### src/rtl/bcd_scan_counter_pkg.sv
// ----------------------------------------------------------------------------
// bcd_scan_counter_pkg
//   Shared definitions for the two-digit display path: BCD digit width and
//   limit, the run/stop state encoding, the scan-select polarity shared with
//   the downstream SSD select stage, and the two-digit BCD step function.
// ----------------------------------------------------------------------------
package bcd_scan_counter_pkg;

    localparam int           BCD_W   = 4;
    localparam logic [3:0]   BCD_MAX = 4'd9;

    // scan_en level that makes the SSD select stage show the ones digit
    localparam logic SSD_SEL_ONES = 1'b1;

    typedef enum logic {
        STOP = 1'b0,
        RUN  = 1'b1
    } state_t;

    typedef struct packed {
        logic [BCD_W-1:0] tens;
        logic [BCD_W-1:0] ones;
    } bcd2_t;

    // One count step on a two-digit BCD value, wrapping 99<->00.
    // Any non-BCD digit (only reachable by forcing) collapses to 00.
    function automatic bcd2_t bcd_next(input bcd2_t cur, input logic up);
        bcd2_t nxt;
        nxt = cur;
        if (cur.ones > BCD_MAX || cur.tens > BCD_MAX) begin
            nxt = '0;
        end else if (up) begin
            if (cur.ones == BCD_MAX) begin
                nxt.ones = '0;
                nxt.tens = (cur.tens == BCD_MAX) ? '0 : cur.tens + 4'd1;
            end else begin
                nxt.ones = cur.ones + 4'd1;
            end
        end else begin
            if (cur.ones == '0) begin
                nxt.ones = BCD_MAX;
                nxt.tens = (cur.tens == '0) ? BCD_MAX : cur.tens - 4'd1;
            end else begin
                nxt.ones = cur.ones - 4'd1;
            end
        end
        return nxt;
    endfunction

endpackage

### src/rtl/bcd_scan_counter_tick_gen.sv
// ----------------------------------------------------------------------------
// tick_gen
//   Modulo-DIV enable divider. The counter advances only while en is high and
//   holds otherwise, so a paused count resumes where it stopped. pulse is high
//   (combinationally) on the last count of each period; the parent registers
//   it. clr zeroes the counter and suppresses that cycle's pulse.
//
//   Ports:
//     clk   in  system clock
//     rst   in  synchronous active-high reset
//     en    in  count enable
//     clr   in  synchronous counter clear
//     pulse out period-complete strobe (en && !clr && cnt == DIV-1)
// ----------------------------------------------------------------------------
module tick_gen #(
    parameter int DIV = 2
) (
    input  logic clk,
    input  logic rst,
    input  logic en,
    input  logic clr,
    output logic pulse
);

    // DIV == 1 still needs a 1-bit counter; it simply never leaves 0
    localparam int            CW   = (DIV > 1) ? $clog2(DIV) : 1;
    localparam logic [CW-1:0] LAST = CW'(DIV - 1);

    logic [CW-1:0] cnt;
    logic          at_last;

    assign at_last = (cnt == LAST);
    assign pulse   = en & ~clr & at_last;

    always_ff @(posedge clk) begin
        if (rst || clr) begin
            cnt <= '0;
        end else if (en) begin
            cnt <= at_last ? '0 : cnt + CW'(1);
        end
    end

endmodule

### src/rtl/bcd_scan_counter.sv
// ----------------------------------------------------------------------------
// bcd_scan_counter
//   Two-digit BCD up/down counter with run/stop control and a display-scan
//   generator feeding the two-digit SSD select/mux stage.
//
//   Ports:
//     clk         in   system clock, rising edge
//     rst         in   synchronous active-high reset (highest priority)
//     start_stop  in   one-cycle pulse, toggles RUN/STOP
//     clr         in   level, clears digits and count divider (keeps state)
//     dir         in   1 = up, 0 = down; sampled on the step cycle
//     digit_ones  out  BCD ones digit (mux "a")
//     digit_tens  out  BCD tens digit (mux "b")
//     scan_en     out  1 = show ones, 0 = show tens (mux enable)
//     running     out  1 while in RUN
//     tick        out  one-cycle pulse when new digits become visible
// ----------------------------------------------------------------------------
module bcd_scan_counter
    import bcd_scan_counter_pkg::*;
#(
    parameter int CNT_DIV  = 100_000_000,
    parameter int SCAN_DIV = 100_000
) (
    input  logic             clk,
    input  logic             rst,
    input  logic             start_stop,
    input  logic             clr,
    input  logic             dir,
    output logic [BCD_W-1:0] digit_ones,
    output logic [BCD_W-1:0] digit_tens,
    output logic             scan_en,
    output logic             running,
    output logic             tick
);

    state_t state;
    logic   step;
    logic   scan_pulse;
    bcd2_t  cur;
    bcd2_t  nxt;

    // Count divider: paused (not reset) while stopped, cleared by clr.
    // Its enable is the registered running flag, which equals state == RUN.
    tick_gen #(.DIV(CNT_DIV)) u_cnt_div (
        .clk   (clk),
        .rst   (rst),
        .en    (running),
        .clr   (clr),
        .pulse (step)
    );

    // Scan divider: free-running, independent of run state and clr
    tick_gen #(.DIV(SCAN_DIV)) u_scan_div (
        .clk   (clk),
        .rst   (rst),
        .en    (1'b1),
        .clr   (1'b0),
        .pulse (scan_pulse)
    );

    assign cur = '{tens: digit_tens, ones: digit_ones};
    assign nxt = bcd_next(cur, dir);

    // step is already masked by clr inside the divider, so tick stays low on
    // a clear cycle. A start_stop coinciding with step still lets the step
    // land because the digit update does not look at start_stop.
    always_ff @(posedge clk) begin
        if (rst) begin
            state      <= STOP;
            running    <= 1'b0;
            digit_ones <= '0;
            digit_tens <= '0;
            tick       <= 1'b0;
            scan_en    <= SSD_SEL_ONES;
        end else begin
            if (scan_pulse) begin
                scan_en <= ~scan_en;
            end

            if (start_stop) begin
                state   <= (state == RUN) ? STOP : RUN;
                running <= (state == STOP);
            end

            tick <= step;

            if (clr) begin
                digit_ones <= '0;
                digit_tens <= '0;
            end else if (step) begin
                digit_ones <= nxt.ones;
                digit_tens <= nxt.tens;
            end
        end
    end

endmodule
### config.mk
export PLATFORM = ihp-sg13g2
export DESIGN_NAME = bcd_scan_counter
export DESIGN_NICKNAME = d
export VERILOG_FILES = /design/src/rtl/bcd_scan_counter_pkg.sv /design/src/rtl/bcd_scan_counter_tick_gen.sv /design/src/rtl/bcd_scan_counter.sv
export SDC_FILE = /design/constraint.sdc
export NUM_CORES = 1
export LEC_CHECK = 0
export BUFFER_PORTS_ARGS = -buffer_cell sg13g2_buf_2
export CAP_MARGIN = 20
export CORE_MARGIN = 20
export CORE_UTILIZATION = 54
export DETAILED_ROUTE_END_ITERATION = 12
export MAX_ROUTING_LAYER = Metal4
export PLACE_DENSITY_LB_ADDON = 0.15
export SYNTH_ARGS = -nofsm -noshare
export SYNTH_HDL_FRONTEND = slang
export SYNTH_SLANG_ARGS = --single-unit
### constraint.sdc
create_clock -name clk -period 1.3 [get_ports clk]
set_input_delay 0.065 -clock clk [delete_from_list [all_inputs] [get_ports clk]]
set_output_delay 0.065 -clock clk [all_outputs]
set_load 0.02 [all_outputs]
# Word-level counts from Yosys, hierarchy flattened
# Index checks and enable logic that the tools add are counted.
[op_classes] addsub=6 n_mul=0 div=0 magnitude_cmp=2 n_eq_ne=5 shift=0 mux=10 bitwise_logic=5 reduce_logical=8
[op_table] op="$add A27 B1 Y27 const B" n=1
[op_table] op="$eq A27 B27 Y1 const B" n=1
[op_table] op="$mux W27" n=1
[op_table] op="$mux W4" n=6
[op_table] op="$add A17 B1 Y17 const B" n=1
[op_table] op="$eq A17 B17 Y1 const B" n=1
[op_table] op="$mux W8" n=2
[op_table] op="$add A4 B1 Y4 const B" n=2
[op_table] op="$eq A4 B4 Y1 const B" n=2
[op_table] op="$gt A4 B4 Y1 const B" n=2
[op_table] op="$logic_not A4 Y1" n=2
[op_table] op="$sub A4 B1 Y4 const B" n=2
[op_table] op="$reduce_or A2 Y1" n=2
[op_table] op="$ne A3 B1 Y1 const B" n=1
[op_table] op="$not A1 Y1" n=3
[op_table] op="$reduce_and A3 Y1" n=1
[op_table] op="$reduce_bool A3 Y1" n=1
[op_table] op="$and A1 B1 Y1" n=2
[op_table] op="$logic_or A1 B1 Y1" n=2
[op_table] op="$mux W1" n=1
[totals] ff_bits=56 latch_bits=0 ram_bits=0 mem_bits_ro=0 memories=0

# Longest topological paths before layout
# Gate-level depths: netlist of run 1.
[logic_depth] word_depth=5 ltp_mapped=7 depth_no_buf=5

# Hierarchy
# From an unflattened synthesis of run 1, not the netlist that was laid out.
[unflattened] hier_cells=354 area_unflattened_um2=5760.6
[by_module_without_submodules] mod="tick_gen (u_cnt_div)" instances=1 cells_per_inst=154 area_each_um2=2581.8
[by_module_without_submodules] mod="tick_gen (u_scan_div)" instances=1 cells_per_inst=103 area_each_um2=1663.8
[by_module_without_submodules] mod="bcd_scan_counter" instances=1 cells_per_inst=97 area_each_um2=1515.0

# Worst setup path before layout of run 1
# No wires, ideal clock.
[synth_timing] path_kind="register to register" startpoint="register running" endpoint="register digit_tens[0]" arrival_time_ns=1.313 required_ns=1.178 setup_slack_ns=-0.135 stages_incl_launch_ff=7 path_buffers=1 period_less_slack_ns=1.435 cell_sequence="dfrbpq_1 -> nand4_1 -> nor3_2 -> nand4_1 -> buf_4 -> a21oi_2 -> mux2_1"
[synth_via] elab_chain_cells=3
[synth_rtl] item="start, declared" line="bcd_scan_counter.sv:32" source="output logic running,"
[synth_rtl] item="start signal, assigned" line="bcd_scan_counter.sv:82" source="running <= (state == STOP);"
[synth_rtl] item="$and A1 B1 Y1 (2 in series)" line="bcd_scan_counter_tick_gen.sv:33" source="assign pulse = en & ~clr & at_last;"
[synth_rtl] item="$reduce_and A3 Y1 (no line)"
[synth_rtl] item="end signal, assigned" line="bcd_scan_counter.sv:92" source="digit_tens <= nxt.tens;"
[synth_rtl] item="end, declared" line="bcd_scan_counter.sv:30" source="output logic [BCD_W-1:0] digit_tens,"
# Every way passes these cells.
# A chain may end at the register's enable or synchronous reset.

# Worst setup path after layout of run 1
[layout_timing] startpoint="register u_cnt_div.cnt[9]" endpoint="register digit_tens[0]"
[layout_via] elab_chain_cells=3
[layout_rtl] item="start, declared" line="bcd_scan_counter_tick_gen.sv:29" source="logic [CW-1:0] cnt;"
[layout_rtl] item="start signal, assigned" line="bcd_scan_counter_tick_gen.sv:39" source="cnt <= at_last ? '0 : cnt + CW'(1);"
[layout_rtl] item="$eq A27 B27 Y1" line="bcd_scan_counter_tick_gen.sv:32" source="assign at_last = (cnt == LAST);"
[layout_rtl] item="$and A1 B1 Y1" line="bcd_scan_counter_tick_gen.sv:33"
[layout_rtl] item="$reduce_and A3 Y1 (no line)"
# Every way passes these cells.

==> metrics.md, run 1 <==
| Metric | Value |
|---|---|
| Status | `completed` |
| Syn. warnings | `1` |
| First-pass GRT wire length | `13.69 mm` |
| WHS Endpoint | `u_scan_div.cnt[6]` |
| Vias per cell | `5.354` |
| Drt drc | `0` |
| Pwr dens | `471.8 nW/um2` |
| Total CTS buffers | `9` |
| Final ANT Viol Nets | `0` |
| CTS sink cnt | `55` |
| Post-synthesis cell type count | `30` |
| Final TNS setup | `0 ns` |
| DP Worst Slack | `-0.009114 ns` |
| Worst-Skew Late Latency | `0.24 ns` |
| Floorplan Core Area | `9390 um2` |
| I/O pin count | `16` |
| Worst setup SP type | `flop` |
| Minimum clock period | `1.260 ns` |
| Final worst slack | `0.04035 ns` |
| Share of cells above drive strength 1 | `11.66%` |
| Reg-to-reg endpoint | `digit_tens[0]` |
| Non-Filler Instances | `446` |
| Max Fclk | `0.7939 GHz` |
| Final number of setup-violating endpoints | `0` |
| Crit path required time | `1.42 ns` |
| WS Path Type | `reg2reg` |
| R2R setup slack | `0.04 ns` |
| Clock Skews | `0.007698 ns` |
| Count leader, synth | `nor2_1` |
| Number of global-route vias before repair | `2437` |
| Metal2 Wirelength | `4.768 mm` |
| CTS clock-pin slew for the worst setup and hold paths | `0.05 ns` |
| Clk Tree Root Cell | `buf_4` |
| Hold path startpoint | `rst` |
| Post-synth top area share | `50.29%` |
| Initial core utilization | `57.06%` |
| Sequential area share after synthesis | `50.29%` |
| Max-fanout violation count | `0` |
| Die span in y | `139.6 um` |
| Setup crit end kind | `flop` |
| Initial DRT Pass Iterations | `4` |
| Leakage | `209.5 nW` |
| DR WL Metal3 | `3.381 mm` |
| Hold Crit Class | `in2reg` |
| Gr usage total | `8.350%` |
| Hold Crit Depth | `2` |
| CTS tree | `done` |
| Routed WL | `8.338 mm` |
| Post-route design area | `6479 um2` |
| N_diodes | `0` |
| Largest net degree at the start of global routing | `9` |
| Routed length per instance | `18.70 um` |
| Yosys reg bits | `55` |
| Slew HR | `88.49%` |
| Top cells by count, synth | `nor2_1 (56), dfrbpq_1 (55), xor2_1 (28)` |
| Max VDD drop | `5.102 mV` |
| FP Rows | `25` |
| Final Max Slew Viols | `0` |
| Die area | `19490 um2` |
| 1st-iter DRT viols | `213` |
| Final hold violations | `0` |
| Area Overhead vs Synth | `20.93%` |
| H-tree depth | `3` |
| Syn Area/Cell | `16.69 um2` |
| Cell taking the most area after synthesis | `dfrbpq_1` |
| Max Cap Viol | `0` |
| Cell Area, Placed | `6087 um2` |
| Tap cell count | `0` |
| Final Cycle Share | `96.90%` |
| Fill cells | `453` |
| Slew @ Worst Pin | `0.2886 ns` |
| Crit path max fanout | `5` |
| Grt total ovfl | `0` |
| Synth Flop Type | `dfrbpq_1` |
| Vias | `2388` |
| Chip width | `139.6 um` |
| Unrepaired setup endpoints after global routing | `yes` |
| Cells after Synth | `321` |
| DP HPWL | `6.312 mm` |
| Critical Path AT | `1.38 ns` |
| WL Metal4 | `188 um` |
| Mapped Area | `5358 um2` |
| Gpl congestion | `0.6012` |
| R2R Path Start | `u_cnt_div.cnt[9]` |
| Initial antenna violation count | `0` |
| I/O Buffers | `15` |
| Placed cell count | `415` |
| Clock Tree Buf Depth | `2` |
| Final nets | `446` |
| Area contributors post-synth | `dfrbpq_1 (50%), nor2_1 (7.6%), xor2_1 (7.6%)` |
| Worst R2R Path Depth | `6` |
==> state kept, by name, indices dropped and copies added, names as in the netlist <==
signal / cells
digit_ones: 4
digit_tens: 4
running: 1
scan_en: 1
tick: 1
u_cnt_div.cnt: 27
u_scan_div.cnt: 17
==> stage by stage <==
step,utilization (%),power (mW),hold slack [ns]
global route,69.00,3.152,0.003634
finish,69.00,3.057,0.01574
floorplan,-,2.386,0.1208
detailed placement,64.83,2.414,0.2475
CTS,67.09,3.079,0.007412
global placement,64.83,2.412,0.2487
==> where the power goes <==
group	switching (mW)	internal (mW)
Sequential	0.00686	2.29
Combinational	0.0605	0.0298
Clock	0.361	0.309
==> final cells by class <==
type                       instances  area [um2]  area share (%)
sequential                        55        2702           41.70
multi-input combinational        248        2602           40.16
timing repair buffer              65       558.8           8.625
tie                               55       399.2           6.161
clock buffer                      15       174.2           2.688
inverter                           7       38.10          0.5881
clock inverter                     1       5.443         0.08401
==> per-layer routing <==
metal / GRT usage (%) / share of wire [%] / vias up
Metal2: 15.80 / 57 / 1014
Metal4: 0.1199 / 2.3 / 0
Metal3: 8.938 / 41 / 37
Metal5: - / 0 / -
Metal1: - / - / 1337
==> worst max-delay path by stage <==
stage                           startpoint            end
after floorplan                    running  digit_tens[0]
after global placement    u_cnt_div.cnt[5]  digit_tens[2]
after detailed placement  u_cnt_div.cnt[2]  digit_tens[0]
after CTS                 u_cnt_div.cnt[9]  digit_tens[0]
after global routing      u_cnt_div.cnt[5]  digit_tens[0]
final                     u_cnt_div.cnt[9]  digit_tens[0]
==> cells by family after synthesis <==
kind of cell,count (synthesis),synth area share [%]
xor+xnor,43,11.65
mux,5,1.693
flops,55,50.29
simple gates,174,29.12
buf+inv,17,2.201
compound gates,26,4.910
other cells,1,0.1355
==> worst max-delay path: stages, from the launching register on <==
cell and delay [ns]:
dfrbpq_1 0.20, or4_1 0.21, nor3_1 0.15, nand4_1 0.13, buf_2 0.13, a21oi_2 0.13, mux2_1 0.20
==> placed cells by master, fill, tap and decap left out, types with 6 or more instances in the layout <==
| cell type | n |
|---|---|
| a21oi_1 | 14 |
| and4_1 | 7 |
| inv_1 | 8 |
| xnor2_1 | 15 |
| nand2_1 | 21 |
| and2_1 | 8 |
| buf_4 | 10 |
| xor2_1 | 28 |
| nor3_1 | 15 |
| or2_1 | 6 |
| tiehi | 55 |
| buf_1 | 46 |
| dfrbpq_1 | 51 |
| nor2_1 | 51 |
| buf_2 | 21 |
| nand4_1 | 18 |
| nand3_1 | 14 |
==> timing repair <==
item,4_1_cts,5_1_grt
endpoints found under the hold margin,1,0
hold buffers,1,0
resized for setup,0,20
setup buffers,2,12
setup endpoints to repair,1,26
pin swaps,2,15
Power figures use the tool's default switching activity.
==> run 2, diff against run 1 <==
--- a/config.mk
+++ b/config.mk
@@ -10,6 +10,7 @@
 export CORE_MARGIN = 20
 export CORE_UTILIZATION = 54
 export DETAILED_ROUTE_END_ITERATION = 12
+export GPL_ROUTABILITY_DRIVEN = 0
 export MAX_ROUTING_LAYER = Metal4
 export PLACE_DENSITY_LB_ADDON = 0.15
 export SYNTH_ARGS = -nofsm -noshare
==> constraint.sdc (replaced) <==
create_clock -name clk -period 1.3 [get_ports clk]
set_input_delay 0.065 -clock clk [delete_from_list [all_inputs] [get_ports clk]]
set_output_delay 0.065 -clock clk [all_outputs]
set_load 0.05 [all_outputs]
==> metrics.md, run 2 (same netlist as run 1, synthesis figures left out) <==
| Metric | Value |
|---|---|
| Status | `completed (unchanged)` |
| Final ANT Viol Nets | `0 (unchanged)` |
| DP HPWL | `6.470 mm (was 6.312 mm)` |
| Vias per cell | `5.497 (was 5.354)` |
| Gr usage total | `8.610% (was 8.350%)` |
| Final number of setup-violating endpoints | `0 (unchanged)` |
| Hold Crit Class | `in2reg (unchanged)` |
| Final nets | `441 (was 446)` |
| 1st-iter DRT viols | `199 (was 213)` |
| Area Overhead vs Synth | `19.71% (was 20.93%)` |
| Slew HR | `88.87% (was 88.49%)` |
| Fin util | `68.31% (was 69.00%)` |
| Final TNS setup | `0 ns (unchanged)` |
| Biggest regs | `u_cnt_div.cnt (27), u_scan_div.cnt (17) (unchanged)` |
| Final worst slack | `0.04199 ns (was 0.04035 ns)` |
| Initial DRT Pass Iterations | `4 (unchanged)` |
| I/O Buffers | `15 (unchanged)` |
| Critical Path AT | `1.38 ns (about the same)` |
| Final Max Slew Viols | `0 (unchanged)` |
| WS Path Type | `reg2reg (unchanged)` |
| Worst-Skew Late Latency | `0.24 ns (about the same)` |
| Max VDD drop | `3.150 mV (was 5.102 mV)` |
| Post-route design area | `6414 um2 (was 6479 um2)` |
| Initial core utilization | `57.06% (unchanged)` |
| DP Worst Slack | `0.01303 ns (was -0.009114 ns)` |
| Routed length per instance | `19.17 um (was 18.70 um)` |
| Die span in y | `139.6 um (unchanged)` |
| Drt drc | `0 (unchanged)` |
| Leakage | `208.9 nW (was 209.5 nW)` |
| Max FFs per register | `27 (unchanged)` |
| Fill cells | `470 (was 453)` |
| Minimum clock period | `1.258 ns (was 1.260 ns)` |
| CTS clock-pin slew for the worst setup and hold paths | `0.05 ns (about the same)` |
| Max Fclk | `0.7949 GHz (was 0.7939 GHz)` |
| Tap cell count | `0 (unchanged)` |
| Most frequent cells in the layout | `nor2_1 (56), tiehi (55), dfrbpq_1 (52) (was tiehi (55), nor2_1 (51), dfrbpq_1 (51))` |
| Initial antenna violation count | `0 (unchanged)` |
| Clock Tree Buf Depth | `2 (unchanged)` |
| Routed WL | `8.452 mm (was 8.338 mm)` |
| Non-Filler Instances | `441 (was 446)` |
| Cell Area, Placed | `6111 um2 (was 6087 um2)` |
| WL Metal4 | `267 um (was 188 um)` |
| Chip width | `139.6 um (unchanged)` |
| CP max-delay cell | `dfrbpq_1 (was or4_1)` |
| DR WL Metal3 | `3.554 mm (was 3.381 mm)` |
| Max-fanout violation count | `0 (unchanged)` |
| Most common cell after layout, fill and taps aside | `nor2_1 (was tiehi)` |
| Unrepaired setup endpoints after global routing | `yes (unchanged)` |
| Floorplan Core Area | `9390 um2 (unchanged)` |
| Critical Path Max Stage Delay | `0.20 ns (was 0.21 ns)` |
| Number of global-route vias before repair | `2452 (was 2437)` |
| Grt total ovfl | `0 (unchanged)` |
| Placed cell count | `419 (was 415)` |
| Cells along the critical path | `nand4_1 -> buf_4 -> nor3_2 -> nand4_1 -> buf_2 -> a21oi_2 -> mux2_1 (was or4_1 -> nor3_1 -> nand4_1 -> buf_2 -> a21oi_2 -> mux2_1)` |
| Vias | `2424 (was 2388)` |
| Worst setup SP type | `flop (unchanged)` |
| Total CTS buffers | `9 (unchanged)` |
| Max Cap Viol | `0 (unchanged)` |
| CTS sink cnt | `55 (unchanged)` |
| H-tree depth | `3 (unchanged)` |
| Largest net degree at the start of global routing | `9 (unchanged)` |
| N_diodes | `0 (unchanged)` |
| Setup crit end kind | `flop (unchanged)` |
| Crit path max fanout | `4 (was 5)` |
| Largest Register | `u_cnt_div.cnt (unchanged)` |
| Share of cells above drive strength 1 | `9.524% (was 11.66%)` |
| CTS tree | `done (unchanged)` |
| I/O pin count | `16 (unchanged)` |
| Crit-path most repeated cell | `nand4_1` |
| Pwr Total | `3.071 mW (was 3.057 mW)` |
| Crit path required time | `1.43 ns (was 1.42 ns)` |
| Clock Skews | `0.008263 ns (was 0.007698 ns)` |
| FP Rows | `25 (unchanged)` |
| Pwr dens | `478.8 nW/um2 (was 471.8 nW/um2)` |
| Clk Tree Root Cell | `buf_4 (unchanged)` |
| Die area | `19490 um2 (unchanged)` |
| Final hold slack | `0.01420 ns (was 0.01574 ns)` |
| Slew @ Worst Pin | `0.2790 ns (was 0.2886 ns)` |
| First-pass GRT wire length | `14.02 mm (was 13.69 mm)` |
| Metal2 Wirelength | `4.631 mm (was 4.768 mm)` |
| Final Cycle Share | `96.77% (was 96.90%)` |
| Final hold violations | `0 (unchanged)` |
-- run 2: cell count changes in the layout (fill, tap and decap cells not counted), sizes merged --
cell  before  now
buf       79   74
-- run 2: final timing paths --
path / startpoint / end / cells after the start / slack [ns]
min reg2reg: u_cnt_div.cnt[13] / u_cnt_div.cnt[13] / 2 / 0.33
max reg2reg: u_cnt_div.cnt[3] / digit_tens[0] / 7 / 0.04
max: u_cnt_div.cnt[3] / digit_tens[0] / 7 / 0.04
min: rst / u_scan_div.cnt[6] / 2 / 0.01
-- run 2: repair_timing --
action	4_1_cts	5_1_grt
pin swaps	0	7
gates resized for setup	0	11
gates cloned	0	0
hold buffers	1	0
setup buffers	1	4
hold endpoints to repair	1	0
endpoints found under the setup margin	2	24
-- run 2: cell type report --
type	instances	area [um2]	share of cell area [%]
Sequential cell	55	2700	42.09
Tie cell	55	399.2	6.223
Timing Repair Buffer	60	517.1	8.062
Clock buffer	15	174.2	2.716
Clock inverter	1	5.443	0.08487
Inverter	7	38.10	0.5941
Multi-Input combinational cell	248	2580	40.23
-- run 2: routing by layer --
metal / vias to the layer above / GRT usage [%] / share of wire [%]
Metal3: 54 / 9.354 / 42
Metal5: - / - / 0
Metal1: 1327 / - / -
Metal4: 0 / 0 / 3.2
Metal2: 1043 / 16.23 / 55
-- run 2: power by group --
group | switching [mW] | internal, mW
sequential | 0.00529 | 2.29
combinational | 0.0643 | 0.0302
clock | 0.374 | 0.310
-- run 2: worst max-delay path: cells and delay by family, from the launching register on --
kind                   cells  cell delay [ns]
DFF                        1             0.20
AOI/OAI and AO/OA          1             0.13
and+or+nand+nor            3             0.39
muxes                      1             0.19
buffers and inverters      2             0.23
==> run 3, diff against run 2 <==
--- a/config.mk
+++ b/config.mk
@@ -8,11 +8,12 @@
 export BUFFER_PORTS_ARGS = -buffer_cell sg13g2_buf_2
 export CAP_MARGIN = 20
 export CORE_MARGIN = 20
-export CORE_UTILIZATION = 54
+export CORE_UTILIZATION = 55
+export CTS_BUF_LIST = sg13g2_buf_16
 export DETAILED_ROUTE_END_ITERATION = 12
-export GPL_ROUTABILITY_DRIVEN = 0
 export MAX_ROUTING_LAYER = Metal4
 export PLACE_DENSITY_LB_ADDON = 0.15
 export SYNTH_ARGS = -nofsm -noshare
 export SYNTH_HDL_FRONTEND = slang
+export SYNTH_HIERARCHICAL = 1
 export SYNTH_SLANG_ARGS = --single-unit
==> metrics.md, run 3 <==
| Metric | Value |
|---|---|
| Drt drc | `0 (unchanged)` |
| Simple-Gate Fraction of Synth Area | `29.92% (was 29.12%)` |
| Number of global-route vias before repair | `2790 (was 2452)` |
| Post-route design area | `7285 um2 (was 6414 um2)` |
| CP max-delay cell | `dfrbpq_2 (was dfrbpq_1)` |
| DP HPWL | `6.970 mm (was 6.470 mm)` |
| Sequential area share after synthesis | `46.77% (was 50.29%)` |
| Largest net degree at the start of global routing | `9 (unchanged)` |
| Pwr Total | `3.914 mW (was 3.071 mW)` |
| Synth Flop Type | `dfrbpq_1 (unchanged)` |
| Share of cells above drive strength 1 | `12.10% (was 9.524%)` |
| Final ANT Viol Nets | `0 (unchanged)` |
| Post-synthesis cell type count | `39 (was 30)` |
| Multi-input logic area | `2827 um2 (was 2580 um2)` |
| I/O pin count | `16 (unchanged)` |
| Worst R2R Path Depth | `10 (was 7)` |
| Max-fanout violation count | `0 (unchanged)` |
| DP Worst Slack | `-0.2164 ns (was 0.01303 ns)` |
| WHS Endpoint | `tick (was u_scan_div.cnt[6])` |
| Sequential cell area | `2709 um2 (was 2700 um2)` |
| Tap cell count | `0 (unchanged)` |
| Worst-Skew Late Latency | `0.16 ns (was 0.24 ns)` |
| Max Fclk | `0.6776 GHz (was 0.7949 GHz)` |
| Syn Area/Cell | `16.27 um2 (was 16.69 um2)` |
| Non-Filler Instances | `504 (was 441)` |
| R2R Path Start | `u_cnt_div/cnt[16] (was u_cnt_div.cnt[3])` |
| Final TNS setup | `-0.9426 ns (was 0 ns)` |
| Most common cell after layout, fill and taps aside | `tiehi (was nor2_1)` |
| Initial core utilization | `57.60% (was 57.06%)` |
| Hold path startpoint | `rst (unchanged)` |
| Total CTS buffers | `9 (unchanged)` |
| Vias per cell | `5.518 (was 5.497)` |
| Clock Skews | `0.003488 ns (was 0.008263 ns)` |
| N_diodes | `0 (unchanged)` |
| Post-synthesis xor/xnor area fraction | `10.08% (was 11.65%)` |
| Final hold slack | `0.06778 ns (was 0.01420 ns)` |
| Biggest regs | `u_cnt_div/cnt (27), u_scan_div/cnt (17) (was u_cnt_div.cnt (27), u_scan_div.cnt (17))` |
| Slew @ Worst Pin | `0.2715 ns (was 0.2790 ns)` |
| First-pass GRT wire length | `15.87 mm (was 14.02 mm)` |
| Clk Tree Root Cell | `buf_16 (was buf_4)` |
| CTS tree | `done (unchanged)` |
| Final number of setup-violating endpoints | `8 (was 0)` |
| Unrepaired setup endpoints after global routing | `yes (unchanged)` |
| Crit path required time | `1.35 ns (was 1.43 ns)` |
| I/O Buffers | `15 (unchanged)` |
| Mapped Area | `5761 um2 (was 5358 um2)` |
| Pwr dens | `537.3 nW/um2 (was 478.8 nW/um2)` |
| Final nets | `504 (was 441)` |
| Largest Register | `u_cnt_div/cnt (was u_cnt_div.cnt)` |
| Crit path max fanout | `4 (unchanged)` |
| Routed WL | `9.534 mm (was 8.452 mm)` |
| Top cells by count, synth | `nor2_1 (57), dfrbpq_1 (55), xnor2_1 (22) (was nor2_1 (56), dfrbpq_1 (55), xor2_1 (28))` |
| Cell taking the most area after synthesis | `dfrbpq_1 (unchanged)` |
| Status | `finished with violations (was completed)` |
| Failing checks | `negative setup slack` |
| FP Rows | `26 (was 25)` |
| Final Max Slew Viols | `0 (unchanged)` |
| Chip width | `142.3 um (was 139.6 um)` |
| Critical Path AT | `1.52 ns (was 1.38 ns)` |
| Setup crit end kind | `flop (unchanged)` |
| Routed length per instance | `18.92 um (was 19.17 um)` |
| Die area | `20260 um2 (was 19490 um2)` |
| Max Cap Viol | `0 (unchanged)` |
| Largest family of logic cells by synthesized area | `simple AND/OR/NAND/NOR gates (unchanged)` |
| H-tree depth | `3 (unchanged)` |
| Crit. Startpoint | `u_cnt_div/cnt[16] (was u_cnt_div.cnt[3])` |
| Hold Crit Depth | `2 (unchanged)` |
| Gr usage total | `9.456% (was 8.610%)` |
| Die span in y | `142.3 um (was 139.6 um)` |
| Fin util | `72.84% (was 68.31%)` |
| WS Path Type | `reg2reg (unchanged)` |
| Floorplan Core Area | `10000 um2 (was 9390 um2)` |
| Area contributors post-synth | `dfrbpq_1 (47%), nor2_1 (7.2%), xnor2_1 (5.5%) (was dfrbpq_1 (50%), nor2_1 (7.6%), xor2_1 (7.6%))` |
| Yosys reg bits | `55 (unchanged)` |
| Final worst slack | `-0.1757 ns (was 0.04199 ns)` |
| Slew HR | `89.17% (was 88.87%)` |
| Clock Tree Buf Depth | `2 (unchanged)` |
| Leakage | `204.1 nW (was 208.9 nW)` |
| Placed cell count | `478 (was 419)` |
| Syn. warnings | `5 (was 1)` |
| R2R setup slack | `-0.18 ns (was 0.04 ns)` |
| Area Overhead vs Synth | `26.46% (was 19.71%)` |
| Hold Crit Class | `in2reg (unchanged)` |
| Multiplexer share of the synthesized area | `0.6614% (was 1.693%)` |
| Grt total ovfl | `0 (unchanged)` |
| Post-synth top area share | `46.77% (was 50.29%)` |
| Reg-to-reg endpoint | `digit_tens[1] (was digit_tens[0])` |
| Vias | `2781 (was 2424)` |
| Initial antenna violation count | `0 (unchanged)` |
| Count leader, synth | `nor2_1 (unchanged)` |
| Cells along the critical path | `nand4_1 -> nor4_1 -> nand4_1 -> nor3_2 -> buf_8 -> inv_8 -> nor3_2 -> buf_2 -> a221oi_1 -> a21o_1 (was nand4_1 -> buf_4 -> nor3_2 -> nand4_1 -> buf_2 -> a21oi_2 -> mux2_1)` |
| Most frequent cells in the layout | `tiehi (60), buf_1 (57), nor2_1 (56) (was nor2_1 (56), tiehi (55), dfrbpq_1 (52))` |
| Max FFs per register | `27 (unchanged)` |
| Cells after Synth | `354 (was 321)` |
| CTS clock-pin slew for the worst setup and hold paths | `0.02 ns (was 0.05 ns)` |
| Final Cycle Share | `113.5% (was 96.77%)` |
| Max VDD drop | `6.410 mV (was 3.150 mV)` |
| Fill cells | `478 (was 470)` |
| Minimum clock period | `1.476 ns (was 1.258 ns)` |
| Gpl congestion | `0.5532` |
| Compound-Gate Fraction of Synth Area | `8.030% (was 4.910%)` |
| CTS sink cnt | `55 (unchanged)` |
| Final hold violations | `0 (unchanged)` |
| 1st-iter DRT viols | `138 (was 199)` |
| Cell Area, Placed | `6659 um2 (was 6111 um2)` |
| Critical Path Max Stage Delay | `0.18 ns (was 0.20 ns)` |
| Worst setup SP type | `flop (unchanged)` |
| Post-CTS Hold Fix Bufs | `0 (was 1)` |
| Initial DRT Pass Iterations | `4 (unchanged)` |
-- run 3: cell types whose count changed after synthesis, moves of 5 or more --
cell,change
o21ai_1,+10
a21oi_1,-7
nor3_1,-7
nor4_1,+5
inv_1,+6
xnor2_1,+7
xor2_1,-10
a21o_1,+5
a221oi_1,+6
-- run 3: what timing repair did --
action	CTS	global route
endpoints found under the setup margin	9	24
pin swaps	8	9
setup buffers	9	7
gates resized for setup	11	17
endpoints found under the hold margin	0	0
-- run 3: layout make-up --
| class | count | area share, % |
|---|---|---|
| clock inverters | 7 | 0.5230 |
| flip-flops and latches | 55 | 37.19 |
| repair buffers | 86 | 10.39 |
| multi-input cells | 270 | 38.80 |
| inverters | 14 | 1.220 |
| clock buffers | 9 | 5.604 |
| tie cells | 63 | 6.276 |
-- run 3: worst max-delay path by stage --
stage	cells after the start	slack [ns]	endpoint
global route	10	-0.30	digit_tens[0]
CTS	10	-0.19	digit_tens[0]
detailed placement	9	-0.22	digit_tens[3]
floorplan	9	-0.16	digit_tens[3]
finish	10	-0.18	digit_tens[1]
global placement	9	-0.16	digit_tens[3]
-- run 3: logic make-up after synthesis --
| family | Yosys count |
|---|---|
| other | 4 |
| xor gates and xnor gates | 40 |
| DFF | 55 |
| AOI/OAI and AO/OA | 42 |
| and+or+nand+nor | 186 |
| buffers and inverters | 25 |
| muxes | 2 |
-- run 3: per-layer routing --
metal	routed length [um]	track usage, %
Metal2	5481	18.46
Metal3	3799	9.801
Metal5	0	-
Metal4	253	0
-- run 3: where the power goes --
part / switching, mW / internal (mW)
combinational: 0.0694 / 0.0247
clock: 0.495 / 1.02
sequential: 0.00293 / 2.30
total: 0.567 / 3.35
-- run 3: worst max-delay path: cells and delay by family (launching register included) --
| kind | cells | cell delay, ns |
|---|---|---|
| AND/OR/NAND/NOR | 5 | 0.71 |
| buffers and inverters | 3 | 0.25 |
| AO/OA/AOI/OAI | 2 | 0.22 |
| flip-flops | 1 | 0.18 |
